Note: the PDK is modified. The flow below ran on ASAP7 with modified .lib files, in which the cells' delays, pin capacitances and power were randomly rescaled. The results are therefore not those of the original ASAP7. The other PDK files (.lef, .gds, wire RC) are unchanged.

===== src/rtl/alu_div_nr.sv =====
// alu_div_nr: sequential non-restoring divider, signed or unsigned.
// A W-bit divide takes W iteration cycles, one correction cycle and one
// result-load cycle. Divide-by-zero and signed overflow skip straight to the
// result-load cycle. Results are registered and held until the next valid.
module alu_div_nr #(
    parameter int unsigned DATA_WL = 16
) (
    input  logic               clk,
    input  logic               a_reset_l,
    input  logic               start,
    input  logic               signed_op,
    input  logic [DATA_WL-1:0] a_in,
    input  logic [DATA_WL-1:0] b_in,
    output logic               busy,
    output logic               valid,
    output logic [DATA_WL-1:0] q_out,
    output logic [DATA_WL-1:0] r_out,
    output logic               z_flag,
    output logic               dz_flag,
    output logic               ovr_flag
);

    localparam int unsigned CNT_WL = (DATA_WL > 1) ? $clog2(DATA_WL) : 1;
    localparam logic [DATA_WL-1:0] MIN_NEG = {1'b1, {(DATA_WL - 1){1'b0}}};
    localparam logic [DATA_WL-1:0] ALL_ONES = {DATA_WL{1'b1}};
    localparam logic [CNT_WL-1:0] CNT_LOAD = CNT_WL'(DATA_WL - 1);
    localparam logic [CNT_WL-1:0] CNT_ONE = CNT_WL'(1);

    typedef enum logic [1:0] {StIdle, StIter, StCorr, StDone} state_e;

    state_e             state_q;
    logic [CNT_WL-1:0]  cnt_q;
    // Partial remainder, signed, one bit wider than the operands.
    logic [DATA_WL:0]   p_q;
    // Dividend magnitude on entry; shifts out dividend bits and shifts in
    // quotient bits. Holds the signed quotient after correction.
    logic [DATA_WL-1:0] quo_q;
    logic [DATA_WL-1:0] div_q;
    logic [DATA_WL-1:0] a_raw_q;
    logic               sign_q_q;
    logic               sign_r_q;
    logic               dz_q;
    logic               ovr_q;

    logic               a_neg;
    logic               b_neg;
    logic [DATA_WL-1:0] a_mag;
    logic [DATA_WL-1:0] b_mag;
    logic               is_dz;
    logic               is_ovr;
    logic [DATA_WL:0]   d_ext;
    logic [DATA_WL:0]   p_shift;
    logic [DATA_WL:0]   p_step;
    logic [DATA_WL-1:0] quo_step;
    logic [DATA_WL:0]   p_fix;
    logic [DATA_WL-1:0] rem_mag;
    logic [DATA_WL-1:0] q_signed;
    logic [DATA_WL-1:0] r_signed;
    logic [DATA_WL-1:0] q_final;
    logic [DATA_WL-1:0] r_final;

    // Operand preparation and special-case detection on the raw inputs.
    always_comb begin
        a_neg  = signed_op & a_in[DATA_WL-1];
        b_neg  = signed_op & b_in[DATA_WL-1];
        // |MIN_NEG| still fits as an unsigned W-bit magnitude.
        a_mag  = a_neg ? -a_in : a_in;
        b_mag  = b_neg ? -b_in : b_in;
        is_dz  = (b_in == '0);
        is_ovr = signed_op && (a_in == MIN_NEG) && (b_in == ALL_ONES);
    end

    // One non-restoring step; P wraps mod 2^(W+1) but its result always fits.
    always_comb begin
        d_ext    = {1'b0, div_q};
        p_shift  = {p_q[DATA_WL-1:0], quo_q[DATA_WL-1]};
        p_step   = p_q[DATA_WL] ? (p_shift + d_ext) : (p_shift - d_ext);
        quo_step = {quo_q[DATA_WL-2:0], ~p_step[DATA_WL]};
    end

    // Remainder fix-up and sign application (truncating division).
    always_comb begin
        p_fix    = p_q[DATA_WL] ? (p_q + d_ext) : p_q;
        rem_mag  = p_fix[DATA_WL-1:0];
        q_signed = sign_q_q ? -quo_q : quo_q;
        r_signed = sign_r_q ? -rem_mag : rem_mag;
    end

    // Final result selection including divide-by-zero and overflow.
    always_comb begin
        if (dz_q) begin
            q_final = ALL_ONES;
            r_final = a_raw_q;
        end else if (ovr_q) begin
            q_final = MIN_NEG;
            r_final = '0;
        end else begin
            q_final = quo_q;
            r_final = p_q[DATA_WL-1:0];
        end
    end

    // Control FSM, datapath registers and registered outputs.
    always_ff @(posedge clk or negedge a_reset_l) begin
        if (!a_reset_l) begin
            state_q  <= StIdle;
            cnt_q    <= '0;
            p_q      <= '0;
            quo_q    <= '0;
            div_q    <= '0;
            a_raw_q  <= '0;
            sign_q_q <= 1'b0;
            sign_r_q <= 1'b0;
            dz_q     <= 1'b0;
            ovr_q    <= 1'b0;
            busy     <= 1'b0;
            valid    <= 1'b0;
            q_out    <= '0;
            r_out    <= '0;
            z_flag   <= 1'b0;
            dz_flag  <= 1'b0;
            ovr_flag <= 1'b0;
        end else begin
            unique case (state_q)
                StIdle: begin
                    if (valid) begin
                        // Valid cycle is the last busy cycle; start is ignored here.
                        valid <= 1'b0;
                        busy  <= 1'b0;
                    end else if (start) begin
                        busy     <= 1'b1;
                        sign_q_q <= a_neg ^ b_neg;
                        sign_r_q <= a_neg;
                        quo_q    <= a_mag;
                        div_q    <= b_mag;
                        p_q      <= '0;
                        a_raw_q  <= a_in;
                        dz_q     <= is_dz;
                        ovr_q    <= is_ovr;
                        cnt_q    <= CNT_LOAD;
                        state_q  <= (is_dz || is_ovr) ? StDone : StIter;
                    end
                end
                StIter: begin
                    p_q   <= p_step;
                    quo_q <= quo_step;
                    if (cnt_q == '0) begin
                        state_q <= StCorr;
                    end else begin
                        cnt_q <= cnt_q - CNT_ONE;
                    end
                end
                StCorr: begin
                    quo_q   <= q_signed;
                    p_q     <= {1'b0, r_signed};
                    state_q <= StDone;
                end
                StDone: begin
                    q_out    <= q_final;
                    r_out    <= r_final;
                    z_flag   <= (q_final == '0);
                    dz_flag  <= dz_q;
                    ovr_flag <= ovr_q;
                    valid    <= 1'b1;
                    state_q  <= StIdle;
                end
                default: state_q <= StIdle;
            endcase
        end
    end

endmodule

===== config.mk =====
export PLATFORM = asap7
export DESIGN_NAME = alu_div_nr
export DESIGN_NICKNAME = d
export VERILOG_FILES = /design/src/rtl/alu_div_nr.sv
export SDC_FILE = /design/constraint.sdc
export NUM_CORES = 1
export LEC_CHECK = 0
export BUFFER_PORTS_ARGS = -buffer_cell BUFx2_ASAP7_75t_R
export CORE_MARGIN = 2.5
export CORE_UTILIZATION = 65
export CORNER = WC
export DETAILED_ROUTE_END_ITERATION = 8
export MAX_ROUTING_LAYER = M5
export PLACE_DENSITY = 0.86
export REMOVE_ABC_BUFFERS = 1
export SLEW_MARGIN = 15
export SYNTH_ARGS = -nofsm -noshare
export SYNTH_HDL_FRONTEND = slang
export SYNTH_SLANG_ARGS = --single-unit
export WC_NLDM_LIB_FILES = /design/modified/asap7sc7p5t_AO_RVT_SS_nldm_211120.lib /design/modified/asap7sc7p5t_INVBUF_RVT_SS_nldm_220122.lib /design/modified/asap7sc7p5t_OA_RVT_SS_nldm_211120.lib /design/modified/asap7sc7p5t_SIMPLE_RVT_SS_nldm_211120.lib /design/modified/asap7sc7p5t_SEQ_RVT_SS_nldm_220123.lib

===== constraint.sdc =====
# times in ps, capacitances in fF
create_clock -name clk -period 2040 [get_ports clk]
set_input_delay 102 -clock clk [delete_from_list [all_inputs] [get_ports clk]]
set_output_delay 102 -clock clk [all_outputs]
set_load 0.5 [all_outputs]

===== asap7_excerpts/config.mk =====
# From asap7/config.mk (excerpt)
# The design's config.mk overrides what is set with ?=.
export DONT_USE_CELLS          = *x1p*_ASAP7* *xp*_ASAP7*
export DONT_USE_CELLS          += SDF* ICG*
export MIN_ROUTING_LAYER       ?= M2
export MIN_CLK_ROUTING_LAYER   ?= M4
export MAX_ROUTING_LAYER       ?= M7

===== asap7_excerpts/tech.lef =====
# From asap7/lef/asap7_tech_1x_201209.lef (excerpt)
LAYER M1
  TYPE ROUTING ;
  DIRECTION VERTICAL ;
  PITCH 0.036 ;
  WIDTH 0.018 ;
END M1
LAYER M2
  TYPE ROUTING ;
  DIRECTION HORIZONTAL ;
  WIDTH 0.018 ;
  PITCH 0.045 0.036 ;
END M2
LAYER M3
  TYPE ROUTING ;
  DIRECTION VERTICAL ;
  PITCH 0.036 ;
  WIDTH 0.018 ;
END M3
LAYER M4
  TYPE ROUTING ;
  DIRECTION HORIZONTAL ;
  PITCH 0.048 ;
  WIDTH 0.024 ;
END M4
LAYER M5
  TYPE ROUTING ;
  DIRECTION VERTICAL ;
  PITCH 0.048 ;
  WIDTH 0.024 ;
END M5
LAYER M6
  TYPE ROUTING ;
  DIRECTION HORIZONTAL ;
  PITCH 0.064 ;
  WIDTH 0.032 ;
END M6
LAYER M7
  TYPE ROUTING ;
  DIRECTION VERTICAL ;
  PITCH 0.064 ;
  WIDTH 0.032 ;
  TYPE ROUTING ;
  DIRECTION VERTICAL ;
END M7
# From asap7/lef/asap7sc7p5t_28_R_1x_220121a.lef (excerpt)
SITE asap7sc7p5t
  CLASS CORE ;
  SIZE 0.054 BY 0.270 ;
END asap7sc7p5t

===== asap7_excerpts/setRC.tcl =====
# From asap7/setRC.tcl (excerpt)
# Resistance in kohm and capacitance in fF, per um of wire. Final timing uses extracted values instead.
set_layer_rc -layer M2 -resistance 4.62311E-02 -capacitance 1.84542E-01
set_layer_rc -layer M3 -resistance 3.63251E-02 -capacitance 1.53955E-01
set_layer_rc -layer M4 -resistance 2.03083E-02 -capacitance 1.89434E-01
set_layer_rc -layer M5 -resistance 1.93005E-02 -capacitance 1.71593E-01
set_layer_rc -layer M6 -resistance 1.18619E-02 -capacitance 1.76146E-01
set_layer_rc -layer M7 -resistance 1.25311E-02 -capacitance 1.47030E-01
set_wire_rc -signal -resistance 3.23151E-02 -capacitance 1.73323E-01
set_wire_rc -clock -resistance 5.13971E-02 -capacitance 1.44549E-01

===== asap7_excerpts/modified/cells.lib =====
/* Modified .lib (not the original ASAP7 values) */
/* An excerpt, not the whole library; the values are the modified ones that the flow read. It holds,
   for a selection of cell families, the type with the most total area after synthesis of run 1. It
   also covers part of the worst setup path after synthesis of run 1. Delay tables are given for
   some arcs of that path, cut to the rows and columns near its slews and loads. Where several
   tables fit an arc's edges, the slowest sets its delay; tables that set no delay on this path are
   left out. Further tables are examples, with their first few index points only. All files have the
   units and conditions of the first. Other cells, attributes and tables are omitted. */
/* /design/modified/asap7sc7p5t_AO_RVT_SS_nldm_211120.lib (modified) */
library (asap7sc7p5t_AO_RVT_SS_nldm_211120) {
  delay_model : table_lookup;
  capacitive_load_unit (1,ff);
  leakage_power_unit : "1pW";
  time_unit : "1ps";
  voltage_unit : "1V";
  nom_voltage : 0.63;
  lu_table_template (delay_template_7x7_x1) {
    variable_1 : input_net_transition;
    variable_2 : total_output_net_capacitance;
  }
  cell (AO211x2_ASAP7_75t_R) {
    area : 0.23328;
    pin (Y) {
      direction : output;
      function : "(A1 * A2) + (B) + (C)";
      max_capacitance : 92.16;
      timing () {
        related_pin : "A2";
        timing_sense : positive_unate;
        timing_type : combinational;
        cell_fall (delay_template_7x7_x1) {
          index_1 ("20, 40");
          index_2 ("1.44, 2.88");
          values ( \
            "30.1972, 34.2201", \
            "33.0182, 37.0929" \
          );
        }
      }
    }
    pin (A1) {
      direction : input;
      capacitance : 1.08817;
      rise_capacitance : 1.07648;
      fall_capacitance : 1.08817;
    }
    pin (A2) {
      direction : input;
      capacitance : 1.02423;
      rise_capacitance : 1.01841;
      fall_capacitance : 1.02423;
    }
    pin (B) {
      direction : input;
      capacitance : 0.990723;
      rise_capacitance : 0.979772;
      fall_capacitance : 0.990723;
    }
    pin (C) {
      direction : input;
      capacitance : 1.04197;
      rise_capacitance : 1.04197;
      fall_capacitance : 1.0393;
    }
  }
  cell (AO21x1_ASAP7_75t_R) {
    area : 0.08748;
    leakage_power () {
      value : 1499.84;
    }
    pin (Y) {
      direction : output;
      function : "(A1 * A2) + (B)";
      max_capacitance : 46.08;
    }
    pin (A1) {
      direction : input;
      capacitance : 0.663713;
      rise_capacitance : 0.663713;
      fall_capacitance : 0.654107;
    }
    pin (A2) {
      direction : input;
      capacitance : 0.681445;
      rise_capacitance : 0.681138;
      fall_capacitance : 0.681445;
    }
    pin (B) {
      direction : input;
      capacitance : 0.682592;
      rise_capacitance : 0.67769;
      fall_capacitance : 0.682592;
    }
  }
}
/* /design/modified/asap7sc7p5t_INVBUF_RVT_SS_nldm_220122.lib (modified) */
library (asap7sc7p5t_INVBUF_RVT_SS_nldm_211120) {
  lu_table_template (delay_template_7x7_x1) {
    variable_1 : input_net_transition;
    variable_2 : total_output_net_capacitance;
  }
  cell (BUFx2_ASAP7_75t_R) {
    area : 0.0729;
    leakage_power () {
      value : 1414.43;
    }
    pin (Y) {
      direction : output;
      function : "A";
      max_capacitance : 92.16;
      timing () {
        related_pin : "A";
        timing_sense : positive_unate;
        timing_type : combinational;
        cell_rise (delay_template_7x7_x1) {
          index_1 ("20, 40");
          index_2 ("5.76, 11.52");
          values ( \
            "33.1815, 47.0122", \
            "38.2391, 52.0076" \
          );
        }
      }
    }
    pin (A) {
      direction : input;
      capacitance : 0.481175;
      rise_capacitance : 0.481175;
      fall_capacitance : 0.481056;
    }
  }
  cell (INVx1_ASAP7_75t_R) {
    area : 0.04374;
    leakage_power () {
      value : 410.152;
    }
    pin (Y) {
      direction : output;
      function : "!A";
      max_capacitance : 46.08;
      timing () {
        related_pin : "A";
        timing_sense : negative_unate;
        timing_type : combinational;
        cell_rise (delay_template_7x7_x1) {
          index_1 ("5, 10");
          index_2 ("0.72, 1.44");
          values ( \
            "6.55778, 9.65138", \
            "7.72563, 10.8406" \
          );
        }
      }
    }
    pin (A) {
      direction : input;
      capacitance : 0.700307;
      rise_capacitance : 0.700307;
      fall_capacitance : 0.699516;
    }
  }
}
/* /design/modified/asap7sc7p5t_OA_RVT_SS_nldm_211120.lib (modified) */
library (asap7sc7p5t_OA_RVT_SS_nldm_211120) {
  lu_table_template (delay_template_7x7_x1) {
    variable_1 : input_net_transition;
    variable_2 : total_output_net_capacitance;
  }
  power_lut_template (power_template_7x7_x1) {
    variable_1 : input_transition_time;
    variable_2 : total_output_net_capacitance;
  }
  cell (OA211x2_ASAP7_75t_R) {
    area : 0.11664;
    pin (Y) {
      direction : output;
      function : "(A1 * B * C) + (A2 * B * C)";
      max_capacitance : 92.16;
      timing () {
        related_pin : "A1";
        timing_sense : positive_unate;
        timing_type : combinational;
        cell_rise (delay_template_7x7_x1) {
          index_1 ("20, 40");
          index_2 ("2.88, 5.76");
          values ( \
            "50.1715, 61.4146", \
            "56.6461, 67.8828" \
          );
        }
      }
    }
    pin (A1) {
      direction : input;
      capacitance : 0.425367;
      rise_capacitance : 0.423051;
      fall_capacitance : 0.425367;
    }
    pin (A2) {
      direction : input;
      capacitance : 0.452519;
      rise_capacitance : 0.452519;
      fall_capacitance : 0.452096;
    }
    pin (B) {
      direction : input;
      capacitance : 0.343045;
      rise_capacitance : 0.343045;
      fall_capacitance : 0.338339;
    }
    pin (C) {
      direction : input;
      capacitance : 0.352647;
      rise_capacitance : 0.352647;
      fall_capacitance : 0.346173;
    }
  }
  cell (OA21x2_ASAP7_75t_R) {
    area : 0.10206;
    leakage_power () {
      value : 2246.11;
    }
    pin (Y) {
      direction : output;
      function : "(A1 * B) + (A2 * B)";
      max_capacitance : 92.16;
      internal_power () {
        related_pin : "B";
        when : "(!A1 * A2)";
        rise_power (power_template_7x7_x1) {
          index_1 ("5, 10");
          index_2 ("1.44, 2.88, 5.76");
          values ( \
            "0.229882, 0.239981, 0.249389", \
            "0.226666, 0.236409, 0.245979" \
          );
        }
      }
    }
    pin (A1) {
      direction : input;
      capacitance : 0.482225;
      rise_capacitance : 0.477831;
      fall_capacitance : 0.482225;
    }
    pin (A2) {
      direction : input;
      capacitance : 0.510349;
      rise_capacitance : 0.510349;
      fall_capacitance : 0.509616;
    }
    pin (B) {
      direction : input;
      capacitance : 0.499712;
      rise_capacitance : 0.499712;
      fall_capacitance : 0.494014;
    }
  }
}
/* /design/modified/asap7sc7p5t_SIMPLE_RVT_SS_nldm_211120.lib (modified) */
library (asap7sc7p5t_SIMPLE_RVT_SS_nldm_211120) {
  lu_table_template (delay_template_7x7_x1) {
    variable_1 : input_net_transition;
    variable_2 : total_output_net_capacitance;
  }
  power_lut_template (power_template_7x7_x1) {
    variable_1 : input_transition_time;
    variable_2 : total_output_net_capacitance;
  }
  cell (AND2x2_ASAP7_75t_R) {
    area : 0.08748;
    leakage_power () {
      value : 1626.09;
    }
    pin (Y) {
      direction : output;
      function : "(A * B)";
      max_capacitance : 92.16;
      timing () {
        related_pin : "B";
        timing_sense : positive_unate;
        timing_type : combinational;
        cell_rise (delay_template_7x7_x1) {
          index_1 ("20, 40, 80");
          index_2 ("1.44, 2.88");
          values ( \
            "40.4208, 47.3905", \
            "48.16, 55.1014", \
            "59.4934, 66.6397" \
          );
        }
      }
    }
    pin (A) {
      direction : input;
      capacitance : 0.434071;
      rise_capacitance : 0.434071;
      fall_capacitance : 0.424039;
    }
    pin (B) {
      direction : input;
      capacitance : 0.475676;
      rise_capacitance : 0.475191;
      fall_capacitance : 0.475676;
    }
  }
  cell (FAx1_ASAP7_75t_R) {
    area : 0.20412;
    pin (CON) {
      direction : output;
      function : "(!A * !B) + (!A * !CI) + (!B * !CI)";
      max_capacitance : 46.08;
      timing () {
        related_pin : "CI";
        timing_sense : negative_unate;
        timing_type : combinational;
        when : "(!A * B)";
        cell_rise (delay_template_7x7_x1) {
          index_1 ("10, 20, 40");
          index_2 ("1.44, 2.88");
          values ( \
            "32.6144, 48.2073", \
            "34.8907, 50.562", \
            "39.934, 55.7644" \
          );
        }
      }
    }
    pin (SN) {
      direction : output;
      function : "(A * B * !CI) + (A * !B * CI) + (!A * B * CI) + (!A * !B * !CI)";
      max_capacitance : 46.08;
    }
    pin (A) {
      direction : input;
      capacitance : 1.66461;
      rise_capacitance : 1.66461;
      fall_capacitance : 1.66134;
    }
    pin (B) {
      direction : input;
      capacitance : 1.82137;
      rise_capacitance : 1.82036;
      fall_capacitance : 1.82137;
    }
    pin (CI) {
      direction : input;
      capacitance : 1.38214;
      rise_capacitance : 1.37758;
      fall_capacitance : 1.38214;
    }
  }
  cell (MAJx2_ASAP7_75t_R) {
    area : 0.13122;
    leakage_power () {
      value : 1829.64;
    }
    pin (Y) {
      direction : output;
      function : "(A * B) + (A * C) + (B * C)";
      max_capacitance : 92.16;
    }
    pin (A) {
      direction : input;
      capacitance : 0.550321;
      rise_capacitance : 0.550038;
      fall_capacitance : 0.550321;
    }
    pin (B) {
      direction : input;
      capacitance : 1.03577;
      rise_capacitance : 1.02745;
      fall_capacitance : 1.03577;
    }
    pin (C) {
      direction : input;
      capacitance : 0.873795;
      rise_capacitance : 0.873795;
      fall_capacitance : 0.872105;
    }
  }
  cell (NAND2x1_ASAP7_75t_R) {
    area : 0.08748;
    leakage_power () {
      value : 581.343;
    }
    pin (Y) {
      direction : output;
      function : "(!A) + (!B)";
      max_capacitance : 46.08;
      timing () {
        related_pin : "A";
        timing_sense : negative_unate;
        timing_type : combinational;
        cell_rise (delay_template_7x7_x1) {
          index_1 ("5, 10, 20");
          index_2 ("0.72, 1.44, 2.88");
          values ( \
            "10.1145, 13.3216, 19.6008", \
            "11.2254, 14.4601, 20.7654", \
            "13.6159, 16.8309, 23.1364" \
          );
        }
      }
    }
    pin (A) {
      direction : input;
      capacitance : 0.906401;
      rise_capacitance : 0.906401;
      fall_capacitance : 0.874572;
    }
    pin (B) {
      direction : input;
      capacitance : 0.905955;
      rise_capacitance : 0.905865;
      fall_capacitance : 0.905955;
    }
  }
  cell (NOR2x1_ASAP7_75t_R) {
    area : 0.08748;
    leakage_power () {
      value : 1027.92;
    }
    pin (Y) {
      direction : output;
      function : "(!A * !B)";
      max_capacitance : 46.08;
      timing () {
        related_pin : "A";
        timing_sense : negative_unate;
        timing_type : combinational;
        cell_rise (delay_template_7x7_x1) {
          index_1 ("5, 10, 20");
          index_2 ("0.72, 1.44, 2.88");
          values ( \
            "12.6897, 16.9213, 25.2921", \
            "14.1749, 18.4379, 26.8431", \
            "16.746, 21.0408, 29.4972" \
          );
        }
      }
    }
    pin (A) {
      direction : input;
      capacitance : 1.25987;
      rise_capacitance : 1.22354;
      fall_capacitance : 1.25987;
    }
    pin (B) {
      direction : input;
      capacitance : 1.28058;
      rise_capacitance : 1.28058;
      fall_capacitance : 1.27827;
    }
  }
  cell (OR2x2_ASAP7_75t_R) {
    area : 0.08748;
    leakage_power () {
      value : 993.676;
    }
    pin (Y) {
      direction : output;
      function : "(A) + (B)";
      max_capacitance : 92.16;
      timing () {
        related_pin : "A";
        timing_sense : positive_unate;
        timing_type : combinational;
        cell_rise (delay_template_7x7_x1) {
          index_1 ("5, 10, 20");
          index_2 ("1.44, 2.88, 5.76");
          values ( \
            "22.2639, 26.7926, 34.9892", \
            "23.8711, 28.3955, 36.6179", \
            "26.9164, 31.4291, 39.6317" \
          );
        }
      }
    }
    pin (A) {
      direction : input;
      capacitance : 0.510877;
      rise_capacitance : 0.501814;
      fall_capacitance : 0.510877;
    }
    pin (B) {
      direction : input;
      capacitance : 0.525767;
      rise_capacitance : 0.525767;
      fall_capacitance : 0.52468;
    }
  }
  cell (TIEHIx1_ASAP7_75t_R) {
    area : 0.04374;
    leakage_power () {
      value : 0.699682;
    }
    pin (H) {
      direction : output;
      function : "1";
    }
  }
  cell (XNOR2x2_ASAP7_75t_R) {
    area : 0.16038;
    leakage_power () {
      value : 2919.16;
    }
    pin (Y) {
      direction : output;
      function : "(A * B) + (!A * !B)";
      max_capacitance : 92.16;
      timing () {
        related_pin : "B";
        timing_sense : negative_unate;
        timing_type : combinational;
        when : "!A";
        cell_fall (delay_template_7x7_x1) {
          index_1 ("10, 20, 40");
          index_2 ("1.44, 2.88");
          values ( \
            "49.2266, 54.4433", \
            "52.0349, 57.241", \
            "57.0698, 62.2845" \
          );
        }
      }
      internal_power () {
        related_pin : "B";
        when : "!A";
        rise_power (power_template_7x7_x1) {
          index_1 ("5, 10, 20");
          index_2 ("1.44, 2.88, 5.76");
          values ( \
            "0.705948, 0.71602, 0.72577", \
            "0.699488, 0.709348, 0.719136", \
            "0.693116, 0.703034, 0.712869" \
          );
        }
      }
    }
    pin (A) {
      direction : input;
      capacitance : 0.947301;
      rise_capacitance : 0.946446;
      fall_capacitance : 0.947301;
    }
    pin (B) {
      direction : input;
      capacitance : 0.901731;
      rise_capacitance : 0.901731;
      fall_capacitance : 0.81233;
    }
  }
}
/* /design/modified/asap7sc7p5t_SEQ_RVT_SS_nldm_220123.lib (modified) */
library (asap7sc7p5t_SEQ_RVT_SS_nldm_220123) {
  lu_table_template (delay_template_7x7) {
    variable_1 : input_net_transition;
    variable_2 : total_output_net_capacitance;
  }
  power_lut_template (passive_power_template_7x1) {
    variable_1 : input_transition_time;
  }
  cell (DFFASRHQNx1_ASAP7_75t_R) {
    area : 0.37908;
    leakage_power () {
      value : 2522.77;
    }
    pin (QN) {
      direction : output;
      function : "IQN";
      max_capacitance : 46.08;
      timing () {
        related_pin : "CLK";
        timing_sense : non_unate;
        timing_type : rising_edge;
        cell_rise (delay_template_7x7) {
          index_1 ("5, 10");
          index_2 ("0.72, 1.44, 2.88");
          values ( \
            "86.7228, 96.0732, 111.578", \
            "88.8411, 98.2084, 113.709" \
          );
        }
      }
    }
    pin (CLK) {
      direction : input;
      capacitance : 0.538138;
      rise_capacitance : 0.538138;
      fall_capacitance : 0.537411;
      internal_power () {
        when : "(!D * !RESETN * !SETN * !QN)";
        rise_power (passive_power_template_7x1) {
          index_1 ("5, 10");
          values ( \
            "0.263212, 0.261263" \
          );
        }
      }
    }
    pin (D) {
      direction : input;
      capacitance : 0.654486;
      rise_capacitance : 0.654486;
      fall_capacitance : 0.646899;
    }
    pin (RESETN) {
      direction : input;
      capacitance : 0.872991;
      rise_capacitance : 0.872991;
      fall_capacitance : 0.869322;
    }
    pin (SETN) {
      direction : input;
      capacitance : 1.27275;
      rise_capacitance : 1.27275;
      fall_capacitance : 1.27212;
    }
    ff (IQN,IQNN) {
      clear : "!SETN";
      clocked_on : "CLK";
      next_state : "!D";
      preset : "!RESETN";
    }
  }
}

(results with the modified .lib)
# Word-level counts from Yosys, hierarchy flattened

Cells that the tools add are included.

Word-level logic and storage cells: 85
Bits in registers: 112
Input bits: 36
Output and inout port bits: 37

Equality and inequality tests: 10
Reductions and logical operators: 17
Multiplexer cells: 28
Add/sub/neg operators: 8
Bitwise gates (word level): 5

Operators with widths:

| operator               | number |
|---|---|
| $mux W16               | 11 |
| $neg A16 Y16           | 4 |
| $mux W17               | 3 |
| $pmux W17 S3           | 1 |
| $pmux W16 S3           | 1 |
| $eq A16 B16 Y1 const B | 2 |
| $logic_not A16 Y1      | 2 |
| $add A17 B16 Y17       | 1 |
| $sub A17 B16 Y17       | 1 |
| $add A16 B16 Y16       | 1 |
| $mux W4                | 3 |
| $ne A2 B2 Y1 const B   | 5 |
| $reduce_and A3 Y1      | 3 |
| $mux W2                | 4 |
| $pmux W2 S4            | 1 |
| $pmux W4 S2            | 1 |
| $reduce_and A4 Y1      | 2 |
| $reduce_bool A2 Y1     | 3 |
| $eq A2 B2 Y1 const B   | 2 |
| $logic_not A4 Y1       | 1 |
| $sub A4 B1 Y4 const B  | 1 |
| $reduce_bool A3 Y1     | 1 |
| $and A1 B1 Y1          | 2 |
| $eq A2 B1 Y1 const B   | 1 |
| 8 further kinds        | 11 |

# Depth between registers and ports, before layout

Gate-level depths: netlist of run 1.

Depth in word-level cells: 8
Mapped depth: 16
Depth with buffers taken out: 13

# Worst setup path before layout of run 1

Ideal clock, no wire load.

Path kind: reg-to-reg
Start point: register p_q[16]
End point: register p_q[14]
Clock period less this slack: 752.3 ps
Setup time: 42.3 ps
Required time: 1997.7 ps
Arrival time: 710.0 ps
Cell stages (with the launch flop): 17
Buffers on the path: 4
Path slack: 1287.7 ps
Path through: DFFASRHQNx1 -> BUFx2 -> BUFx2 -> BUFx2 -> BUFx2 -> AND2x2 -> XNOR2x2 -> FAx1 -> AND2x2 -> OA31x2 -> OAI21x1 -> AO211x2 -> AOI21x1 -> OA211x2 -> XNOR2x2 -> OA21x2 -> AOI22x1

Cells in the longest elaborated chain, start to end: 4
Elaborated cells on any way between the ends: 5
Those cells by class: 1 x add/sub; 4 x mux

RTL lines:

| what                   | line | source |
|---|---|---|
| start, declared        | 34   | `logic [DATA_WL:0] p_q;` |
| start signal, assigned | 145  | `p_q <= p_step;` |
| start signal, assigned | 155  | `p_q <= {1'b0, r_signed};` |
| $mux W16               | 83   | `p_fix = p_q[DATA_WL] ? (p_q + d_ext) : p_q;` |
| $neg A16 Y16           | 86   | `r_signed = sign_r_q ? -rem_mag : rem_mag;` |
| $mux W16               | 86   |  |
| $pmux W17 S3 *         | 124  | `unique case (state_q)` |

Every way passes the cells marked *; elsewhere a longest branch is shown, timed or not.
A chain may end at the register's enable or synchronous reset.

# Worst setup path in the final report of run 1

Start point: register div_q[0]
End point: register p_q[15]

Cells in the longest elaborated chain, start to end: 5
Elaborated cells on any way between the ends: 8
Those cells by class: 4 x add/sub; 4 x mux

RTL lines:

| what                   | line | source |
|---|---|---|
| start, declared        | 38   | `logic [DATA_WL-1:0] div_q;` |
| start signal, assigned | 135  | `div_q <= b_mag;` |
| $add A16 B16 Y16       | 83   |  |
| $mux W16               | 83   |  |
| $neg A16 Y16           | 86   |  |
| $mux W16               | 86   |  |
| $pmux W17 S3 *         | 124  |  |

Marks and branches as above.

# Use of the excerpt's cells after synthesis of run 1

Cells by type:

| cell type        | number | area of all instances (um^2) |
|---|---|---|
| DFFASRHQNx1      | 112    | 42.457 |
| XNOR2x2          | 70     | 11.227 |
| OA21x2           | 85     | 8.675 |
| AO21x1           | 89     | 7.786 |
| OA211x2          | 60     | 6.998 |
| BUFx2            | 79     | 5.759 |
| NAND2x1          | 55     | 4.811 |
| NOR2x1           | 55     | 4.811 |
| AND2x2           | 49     | 4.287 |
| INVx1            | 96     | 4.199 |
| OR2x2            | 40     | 3.499 |
| MAJx2            | 11     | 1.443 |
| AO211x2          | 2      | 0.467 |
| FAx1             | 2      | 0.408 |
| TIEHIx1          | 1      | 0.044 |
| other types (32) | 375    | 46.773 |
| total            | 1181   | 153.644 |

# Slew, load and delay along the worst setup path after synthesis of run 1

Ideal clock, no wire load.

Path kind: reg-to-reg
Launch clock arrival: 0.0 ps

Arcs:

| cell type   | timing arc | transitions | slew at the input (ps) | fanout | load (fF) | cell delay (ps) |
|---|---|---|---|---|---|---|
| DFFASRHQNx1 | CLK->QN    | rise->rise  | 0.0                    | 1      | 0.48      | 81.5 |
| BUFx2       | A->Y       | rise->rise  | 30.0                   | 7      | 6.25      | 36.9 |
| BUFx2       | A->Y       | rise->rise  | 36.9                   | 10     | 6.02      | 38.1 |
| BUFx2       | A->Y       | rise->rise  | 35.7                   | 10     | 6.76      | 39.6 |
| BUFx2       | A->Y       | rise->rise  | 39.5                   | 10     | 8.77      | 45.3 |
| AND2x2      | B->Y       | rise->rise  | 49.9                   | 1      | 0.90      | 48.4 |
| XNOR2x2     | B->Y       | rise->fall  | 19.6                   | 1      | 1.38      | 51.7 |
| FAx1        | CI->CON    | fall->rise  | 17.3                   | 3      | 1.90      | 39.3 |
| AND2x2      | B->Y       | rise->rise  | 72.3                   | 1      | 0.94      | 54.9 |
| OA31x2      | A3->Y      | rise->rise  | 21.1                   | 1      | 0.82      | 39.6 |
| OAI21x1     | A2->Y      | rise->fall  | 17.8                   | 3      | 2.64      | 23.6 |
| AO211x2     | A2->Y      | fall->fall  | 36.7                   | 1      | 1.33      | 32.2 |
| AOI21x1     | A1->Y      | fall->rise  | 12.4                   | 3      | 1.80      | 17.8 |
| OA211x2     | A1->Y      | rise->rise  | 29.2                   | 3      | 2.99      | 53.6 |
| XNOR2x2     | A->Y       | rise->fall  | 34.2                   | 1      | 0.51      | 52.8 |
| OA21x2      | A2->Y      | fall->fall  | 13.3                   | 1      | 1.34      | 39.2 |
| AOI22x1     | B2->Y      | fall->rise  | 18.1                   | 1      | 0.65      | 15.6 |

Arrival time: 710.0 ps
Required time: 1997.7 ps
Path slack: 1287.7 ps

(results with the modified .lib)
==> impl_metrics.tcl, run 1 <==
set metrics [dict create \
    run_status "finished, final reports clean" \
    worst-setup-path-type "reg -> reg" \
    post_synth_num_cell_types 47 \
    timing_worst_slew_pin_value_ps 251 \
    tritoncts_sinks 112 \
    place_inst 1403 \
    number_of_nets_in_the_layout 1342 \
    reg2reg_from "div_q[0]" \
    leakagePower_nw 1190 \
    worst-endpoint-arrival_ps 908 \
    ctsHoldBuffers 0 \
    avgRoutedWirePerCell_um 2.45 \
    max-clock-path-buffers 2 \
    vdd_ir_drop_max_mv 1.73 \
    syn_area_um2 154 \
    max_freq_ghz 1.16 \
    area_growth_pct 7.11 \
    post_layout_nonfiller_instances 1421 \
    core_region_area_um2 232 \
    fillers 1228 \
    total_m3_wirelength_after_detailed_routing_um 1680 \
    ff2ff_path_depth 12 \
    worst_case_register_to_register_setup_slack_ps 1179 \
    finalSetupViolations 0 \
    grt_pass1_wl_um 5400 \
    dp_hpwl_um 2570 \
    gp_congestion 0.662 \
    antenna_violating_nets_post_route 0 \
    slew_viol_final 0 \
    drt_first_pass_iters 4 \
    min_delay_worst_endpoint "a_raw_q[3]" \
    clock-root-buffer "BUFx4" \
    ys_top_cells_by_area "DFFASRHQNx1, XNOR2x2, OA21x2" \
    count_of_standard_cell_rows 56 \
    critPathCaptureType "flip-flop" \
    detailroute.wirelength.m4_um 513 \
    clock_latency_ps 77 \
    yosysTopAreaCell "DFFASRHQNx1" \
    initial_core_util_pct 66.3 \
    hp-class "in -> reg" \
    final.period_utilization_pct 42.2 \
    track_usage_pct 12.9 \
    timing.critical_path.slowest_cell_delay_ps 197 \
    holdCritStartpoint "a_in[3]" \
    cts.clk_slew.worst_paths_ps 47 \
    io-pin-count 73 \
    worst_hold_path.num_cells 2 \
    start_kind "flip-flop" \
    fp.dieArea_um2 415 \
    post_cts.repair.setup_buffers 0 \
    grt_pass1_vias 10300 \
    synth_top_cell_area_share_pct 27.6 \
    diodes 0 \
    final_layout_size_suffix_gt1_share_pct 37.5 \
    synth_seq_cells 112 \
    totalNegativeSetupSlack_ps 0 \
    drt-vias-per-instance 8.30 \
    async_flop_share_pct 100 \
    max_cap_violations 0 \
    route.final.wire_length_um 3490 \
    m2_length_um 1210 \
    cp_data_required_time_ps 2087 \
    ys_warn_count 1 \
    die_h_um 20.4 \
    most_used_flip_flop_cell_after_synthesis "DFFASRHQNx1" \
    post-route-min-period_ps 861 \
    drc 0 \
    timing.clock.skew_ps 7.54 \
    grt_setup_unrepaired "no" \
    timing.final.hold_violations 0 \
    timing.rr.end "p_q[15]" \
    cts_max_level 3 \
    chipWidth_um 20.4 \
    initialDrtViolationCount 384 \
    final_design_utilization_pct 71.0 \
    seq_area_frac_synth_pct 27.6 \
    grt_max_degree 67 \
    synth_cells 1181 \
    cts-buffers-inserted 9 \
    crit_chain "NOR2x1 -> FAx1 -> MAJx2 -> OA21x2 -> OA211x2 -> XNOR2x1 -> OA21x2 -> OA221x2 -> AND4x2 -> AND4x1 -> OR5x1 -> OA21x2" \
    resized_after_cts 0 \
    numPortBuffers 72 \
    critical_path_peak_fanout 12 \
    power_per_cell_area_nw_per_um2 4670 \
    tritoncts "done" \
    via_count 11800 \
    critical_path.most_common_cell "OA21x2" \
    timing.max_slew.rel_slack_pct 21.7 \
    timing.critical_path.slowest_stage_cell "DFFASRHQNx1" \
    synth.avg_cell_area_um2 0.130 \
    grt-ovfl-total 0 \
]
## synth_stat cells (2+ instances only)
cell         number
DFFASRHQNx1     112
INVx1            96
AO21x1           89
OA21x2           85
BUFx2            79
XNOR2x2          70
OA211x2          60
NAND2x1          55
NOR2x1           55
AOI21x1          54
AND2x2           49
AND3x1           47
OR2x2            40
OR3x1            36
AND4x1           31
XOR2x2           31
OAI21x1          22
AO221x1          21
OR4x1            16
AOI211x1         11
MAJx2            11
NOR3x1           10
BUFx3             9
OA22x2            9
AOI22x1           8
OAI22x1           8
OR5x1             8
AND5x1            7
AO31x2            7
AO32x1            5
AOI221x1          5
AND2x4            3
AND4x2            3
AO222x2           3
AO22x1            3
BUFx4f            3
OA222x2           3
XNOR2x1           3
AO211x2           2
FAx1              2
NAND3x1           2
OA221x2           2
OA31x2            2
## stage by stage
stage	hold WS [ps]	total power (W)	worst slack, ps	area, um^2
final	35.1	0.000768	1179	165
after global routing	30.7	0.000788	1161	165
after CTS	35.0	0.000763	1189	164
after detailed placement	94.1	0.000726	1201	162
after global placement	90.9	0.000720	1211	162
after floorplan	69.5	0.000657	899	151
## layer usage
metal  share of wire [%]  track usage [%]
M7                     0                -
M6                     0                -
M5                   2.5             1.89
M4                    15             2.36
M3                    48             19.7
M2                    35             24.0
## where the power goes
part           switching, W  internal, W
sequential        0.0000434     0.000112
combinational      0.000217     0.000356
clock             0.0000226    0.0000161
total              0.000283     0.000484
## layout make-up
type	count	area, um^2	area share, %
tie cells	112	4.90	2.98
clock buffers	10	1.12	0.682
repair buffers	93	7.23	4.39
well taps	112	3.27	1.98
multi-input cells	880	99.9	60.7
inverters	96	4.20	2.55
flip-flops and latches	112	42.5	25.8
clock inverters	6	1.49	0.904
## state kept, by name, summed over array words and instances, names as in the netlist
name / count
p_q: 17
a_raw_q: 16
div_q: 16
q_out: 16
quo_q: 16
r_out: 16
cnt_q: 4
state_q: 2
busy: 1
dz_flag: 1
dz_q: 1
ovr_flag: 1
ovr_q: 1
sign_q_q: 1
sign_r_q: 1
valid: 1
z_flag: 1
## worst max-delay path by stage
stage	end	cells after the start	startpoint	slack, ps
final	p_q[15]	12	div_q[0]	1179
after global routing	p_q[15]	12	div_q[0]	1161
after CTS	p_q[15]	12	div_q[0]	1189
after detailed placement	p_q[15]	12	div_q[0]	1201
after global placement	p_q[15]	12	div_q[0]	1211
after floorplan	p_q[15]	10	p_q[16]	899
## critical path, delay by kind of cell, from the launching register on
family                   cells  cell delay, ps
flip-flops                   1             197
adder cells (fa/ha/maj)      2             114
XOR/XNOR                     1              40
AND/OR/NAND/NOR              4             234
AO/OA/AOI/OAI                5             244
## cells by family after synthesis
| kind of cell | after synthesis | share of synthesized area [%] |
|---|---|---|
| AOI/OAI and AO/OA | 399 | 30.6 |
| xor gates and xnor gates | 104 | 10.9 |
| and+or+nand+nor | 364 | 22.3 |
| buffers and inverters | 188 | 7.32 |
| other | 1 | 0.0285 |
| adders and majority gates | 13 | 1.21 |
| DFF | 112 | 27.6 |
## cells in the final DEF, fill, tap and decap left out, drive strengths merged, types with 9 or more instances in the layout
cell type,netlist,routed
DFFASRHQN,112,112
NOR3,10,10
AOI211,11,11
OA22,9,9
OR4,16,16
AO221,21,21
OAI21,22,22
AOI21,54,54
INV,96,98
XNOR2,73,73
OR3,36,36
AND2,52,52
XOR2,31,31
AND3,48,48
TIEHI,1,112
OA21,85,85
OA211,60,60
BUF,92,103
AND4,34,34
MAJ,11,11
OR2,40,40
AO21,89,89
NOR2,55,55
NAND2,55,55
Note: power is estimated with default switching activity, not from simulation.
==> run 2, diff against run 1 <==
--- a/config.mk
+++ b/config.mk
@@ -7,11 +7,11 @@
 export LEC_CHECK = 0
 export BUFFER_PORTS_ARGS = -buffer_cell BUFx2_ASAP7_75t_R
 export CORE_MARGIN = 2.5
-export CORE_UTILIZATION = 65
+export CORE_UTILIZATION = 56
 export CORNER = WC
 export DETAILED_ROUTE_END_ITERATION = 8
 export MAX_ROUTING_LAYER = M5
-export PLACE_DENSITY = 0.86
+export PLACE_DENSITY = 0.79
 export REMOVE_ABC_BUFFERS = 1
 export SLEW_MARGIN = 15
 export SYNTH_ARGS = -nofsm -noshare
==> constraint.sdc (replaced) <==
# times in ps, capacitances in fF
create_clock -name clk -period 740 [get_ports clk]
set_input_delay 37 -clock clk [delete_from_list [all_inputs] [get_ports clk]]
set_output_delay 37 -clock clk [all_outputs]
set_load 0.5 [all_outputs]
(results with the modified .lib)
==> run 2 against run 1 <==
  * Final area rose by 4.5%
  * Sequential power rose by 140%
  * Clock skew up 1.4 ps
  * Non-clock buffer count rose by 85
  * Combinational power increased to 3.0 times the previous value
  * Largest power group unchanged
==> impl_metrics.tcl, run 2 (synthesized netlist as in run 1, its figures left out) <==
set metrics [dict create \
    run_status "finished, final reports clean" \
    start_kind "flip-flop" \
    grt_pass1_wl_um 5750 \
    tritoncts_sinks 112 \
    hp-class "in -> async" \
    cts.clk_slew.worst_paths_ps 50 \
    leakagePower_nw 1280 \
    chipWidth_um 21.6 \
    place_inst 1454 \
    critPathCaptureType "flip-flop" \
    totalNegativeSetupSlack_ps 0 \
    post_cts.repair.setup_buffers 0 \
    slew_viol_final 0 \
    grt-busiest-layer "M2" \
    avgRoutedWirePerCell_um 2.49 \
    grt_setup_unrepaired "no" \
    dp_hpwl_um 2800 \
    diodes 0 \
    groute.layer.m4.usage_pct 2.51 \
    final_cell_mix "BUFx2, DFFASRHQNx1, TIEHIx1" \
    ff2ff_path_depth 10 \
    cp_data_required_time_ps 788 \
    clock_latency_ps 79 \
    post_layout_nonfiller_instances 1514 \
    worst-endpoint-arrival_ps 778 \
    clock-root-buffer "BUFx4" \
    io-pin-count 73 \
    numPortBuffers 72 \
    cts-buffers-inserted 9 \
    fillers 1351 \
    final_layout_size_suffix_gt1_share_pct 41.3 \
    drt_first_pass_iters 4 \
    gp_congestion 0.662 \
    vdd_ir_drop_max_mv 5.34 \
    worst-setup-path-type "reg -> reg" \
    count_of_standard_cell_rows 60 \
    timing.final.hold_violations 0 \
    max_freq_ghz 1.37 \
    grt_max_degree 65 \
    core_region_area_um2 268 \
    final.period_utilization_pct 98.6 \
    antenna_violating_nets_post_route 0 \
    post-route-min-period_ps 730 \
    timing.clock.skew_ps 8.93 \
    max-clock-path-buffers 2 \
    drt-vias-per-instance 8.08 \
    number_of_nets_in_the_layout 1427 \
    groute.layer.m2.usage_pct 22.4 \
    timing_worst_slew_pin_value_ps 219 \
    grt-ovfl-total 0 \
    initial_core_util_pct 57.4 \
    power_per_cell_area_nw_per_um2 12700 \
    max_cap_violations 0 \
    tritoncts "done" \
    gr-usage-m3_pct 19.7 \
    dp_worst_setup_slack_ps 27.3 \
    timing.max_slew.rel_slack_pct 31.6 \
    finalSetupViolations 0 \
    initialDrtViolationCount 394 \
    resized_after_cts 0 \
    fin_area_um2 172 \
    place_area_um2 166 \
    area_growth_pct 11.9 \
    die_h_um 21.6 \
    largest_register_ffs 17 \
    grt_pass1_vias 10700 \
    drc 0 \
    total_design_power_w 0.00219 \
    critical_path_peak_fanout 8 \
    track_usage_pct 12.5 \
    mostFrequentLayoutCell "BUFx2" \
    via_count 12200 \
    route.final.wire_length_um 3770 \
    fp.dieArea_um2 465 \
    max_flop_register "p_q" \
    cts_max_level 3 \
    post-route-worst-setup-slack_ps 10.3 \
]
run 2: cell count changes in the layout (fill, tap and decap cells not counted), moves of 3 or more:
cell / previous run / this run
BUFx6f: 2 / 9
BUFx3: 19 / 53
BUFx2: 71 / 115
CKINVDCx5p33: 3 / 0
CKINVDCx8: 0 / 3
run 2: final cells by class:
| type | count | area [um^2] | area share [%] |
|---|---|---|---|
| clock inverters | 7 | 1.66 | 0.967 |
| clock buffers | 9 | 0.919 | 0.534 |
| repair buffers | 178 | 14.4 | 8.39 |
| flip-flops and latches | 112 | 42.5 | 24.7 |
| well taps | 120 | 3.50 | 2.03 |
| tie cells | 112 | 4.90 | 2.85 |
| multi-input cells | 880 | 99.9 | 58.1 |
| inverters | 96 | 4.20 | 2.44 |
run 2: path summary, 6_finish.rpt:
check | slack, ps | endpoint | start
min in group clk | 6 | div_q[8] | b_in[8]
worst min-delay path | 6 | r_out[3] | a_reset_l
max in group asynchronous | 559 | p_q[13] | a_reset_l
worst max register to register | 10 | p_q[15] | div_q[2]
worst max-delay path | 10 | p_q[15] | div_q[2]
worst min register to register | 91 | r_out[11] | r_out[11]
run 2: repair_timing:
item,4_1_cts,5_1_grt
endpoints found under the setup margin,0,1
hold buffers,44,0
hold endpoints to repair,96,0
run 2: report_power, final:
part           switching (W)  internal [W]
logic               0.000668       0.00103
registers          0.0000674      0.000309
clock network      0.0000673     0.0000391
run 2: routing by layer:
layer  share of wire [%]  wire (um)
M2                    34       1290
M3                    50       1870
M4                    14        538
M5                   2.0         74
M6                     0          0
M7                     0          0
run 2: metrics by stage:
step	util, %	hold WS (ps)
4_1_cts	64.2	3.20
3_5_place_dp	62.1	63.7
2_1_floorplan	-	4.51
5_1_grt	64.2	1.50
6_report	64.2	5.52
3_3_place_gp	62.1	62.8
run 2: critical path: stages, from the launching register on:
cell and delay [ps]:
DFFASRHQNx1 154, OA222x2 80, OR3x1 59, OA211x2 65
OR5x1 81, NOR3x1 26, OA21x2 45, AND4x2 67
AND4x1 59, OR5x1 30, OA21x2 31
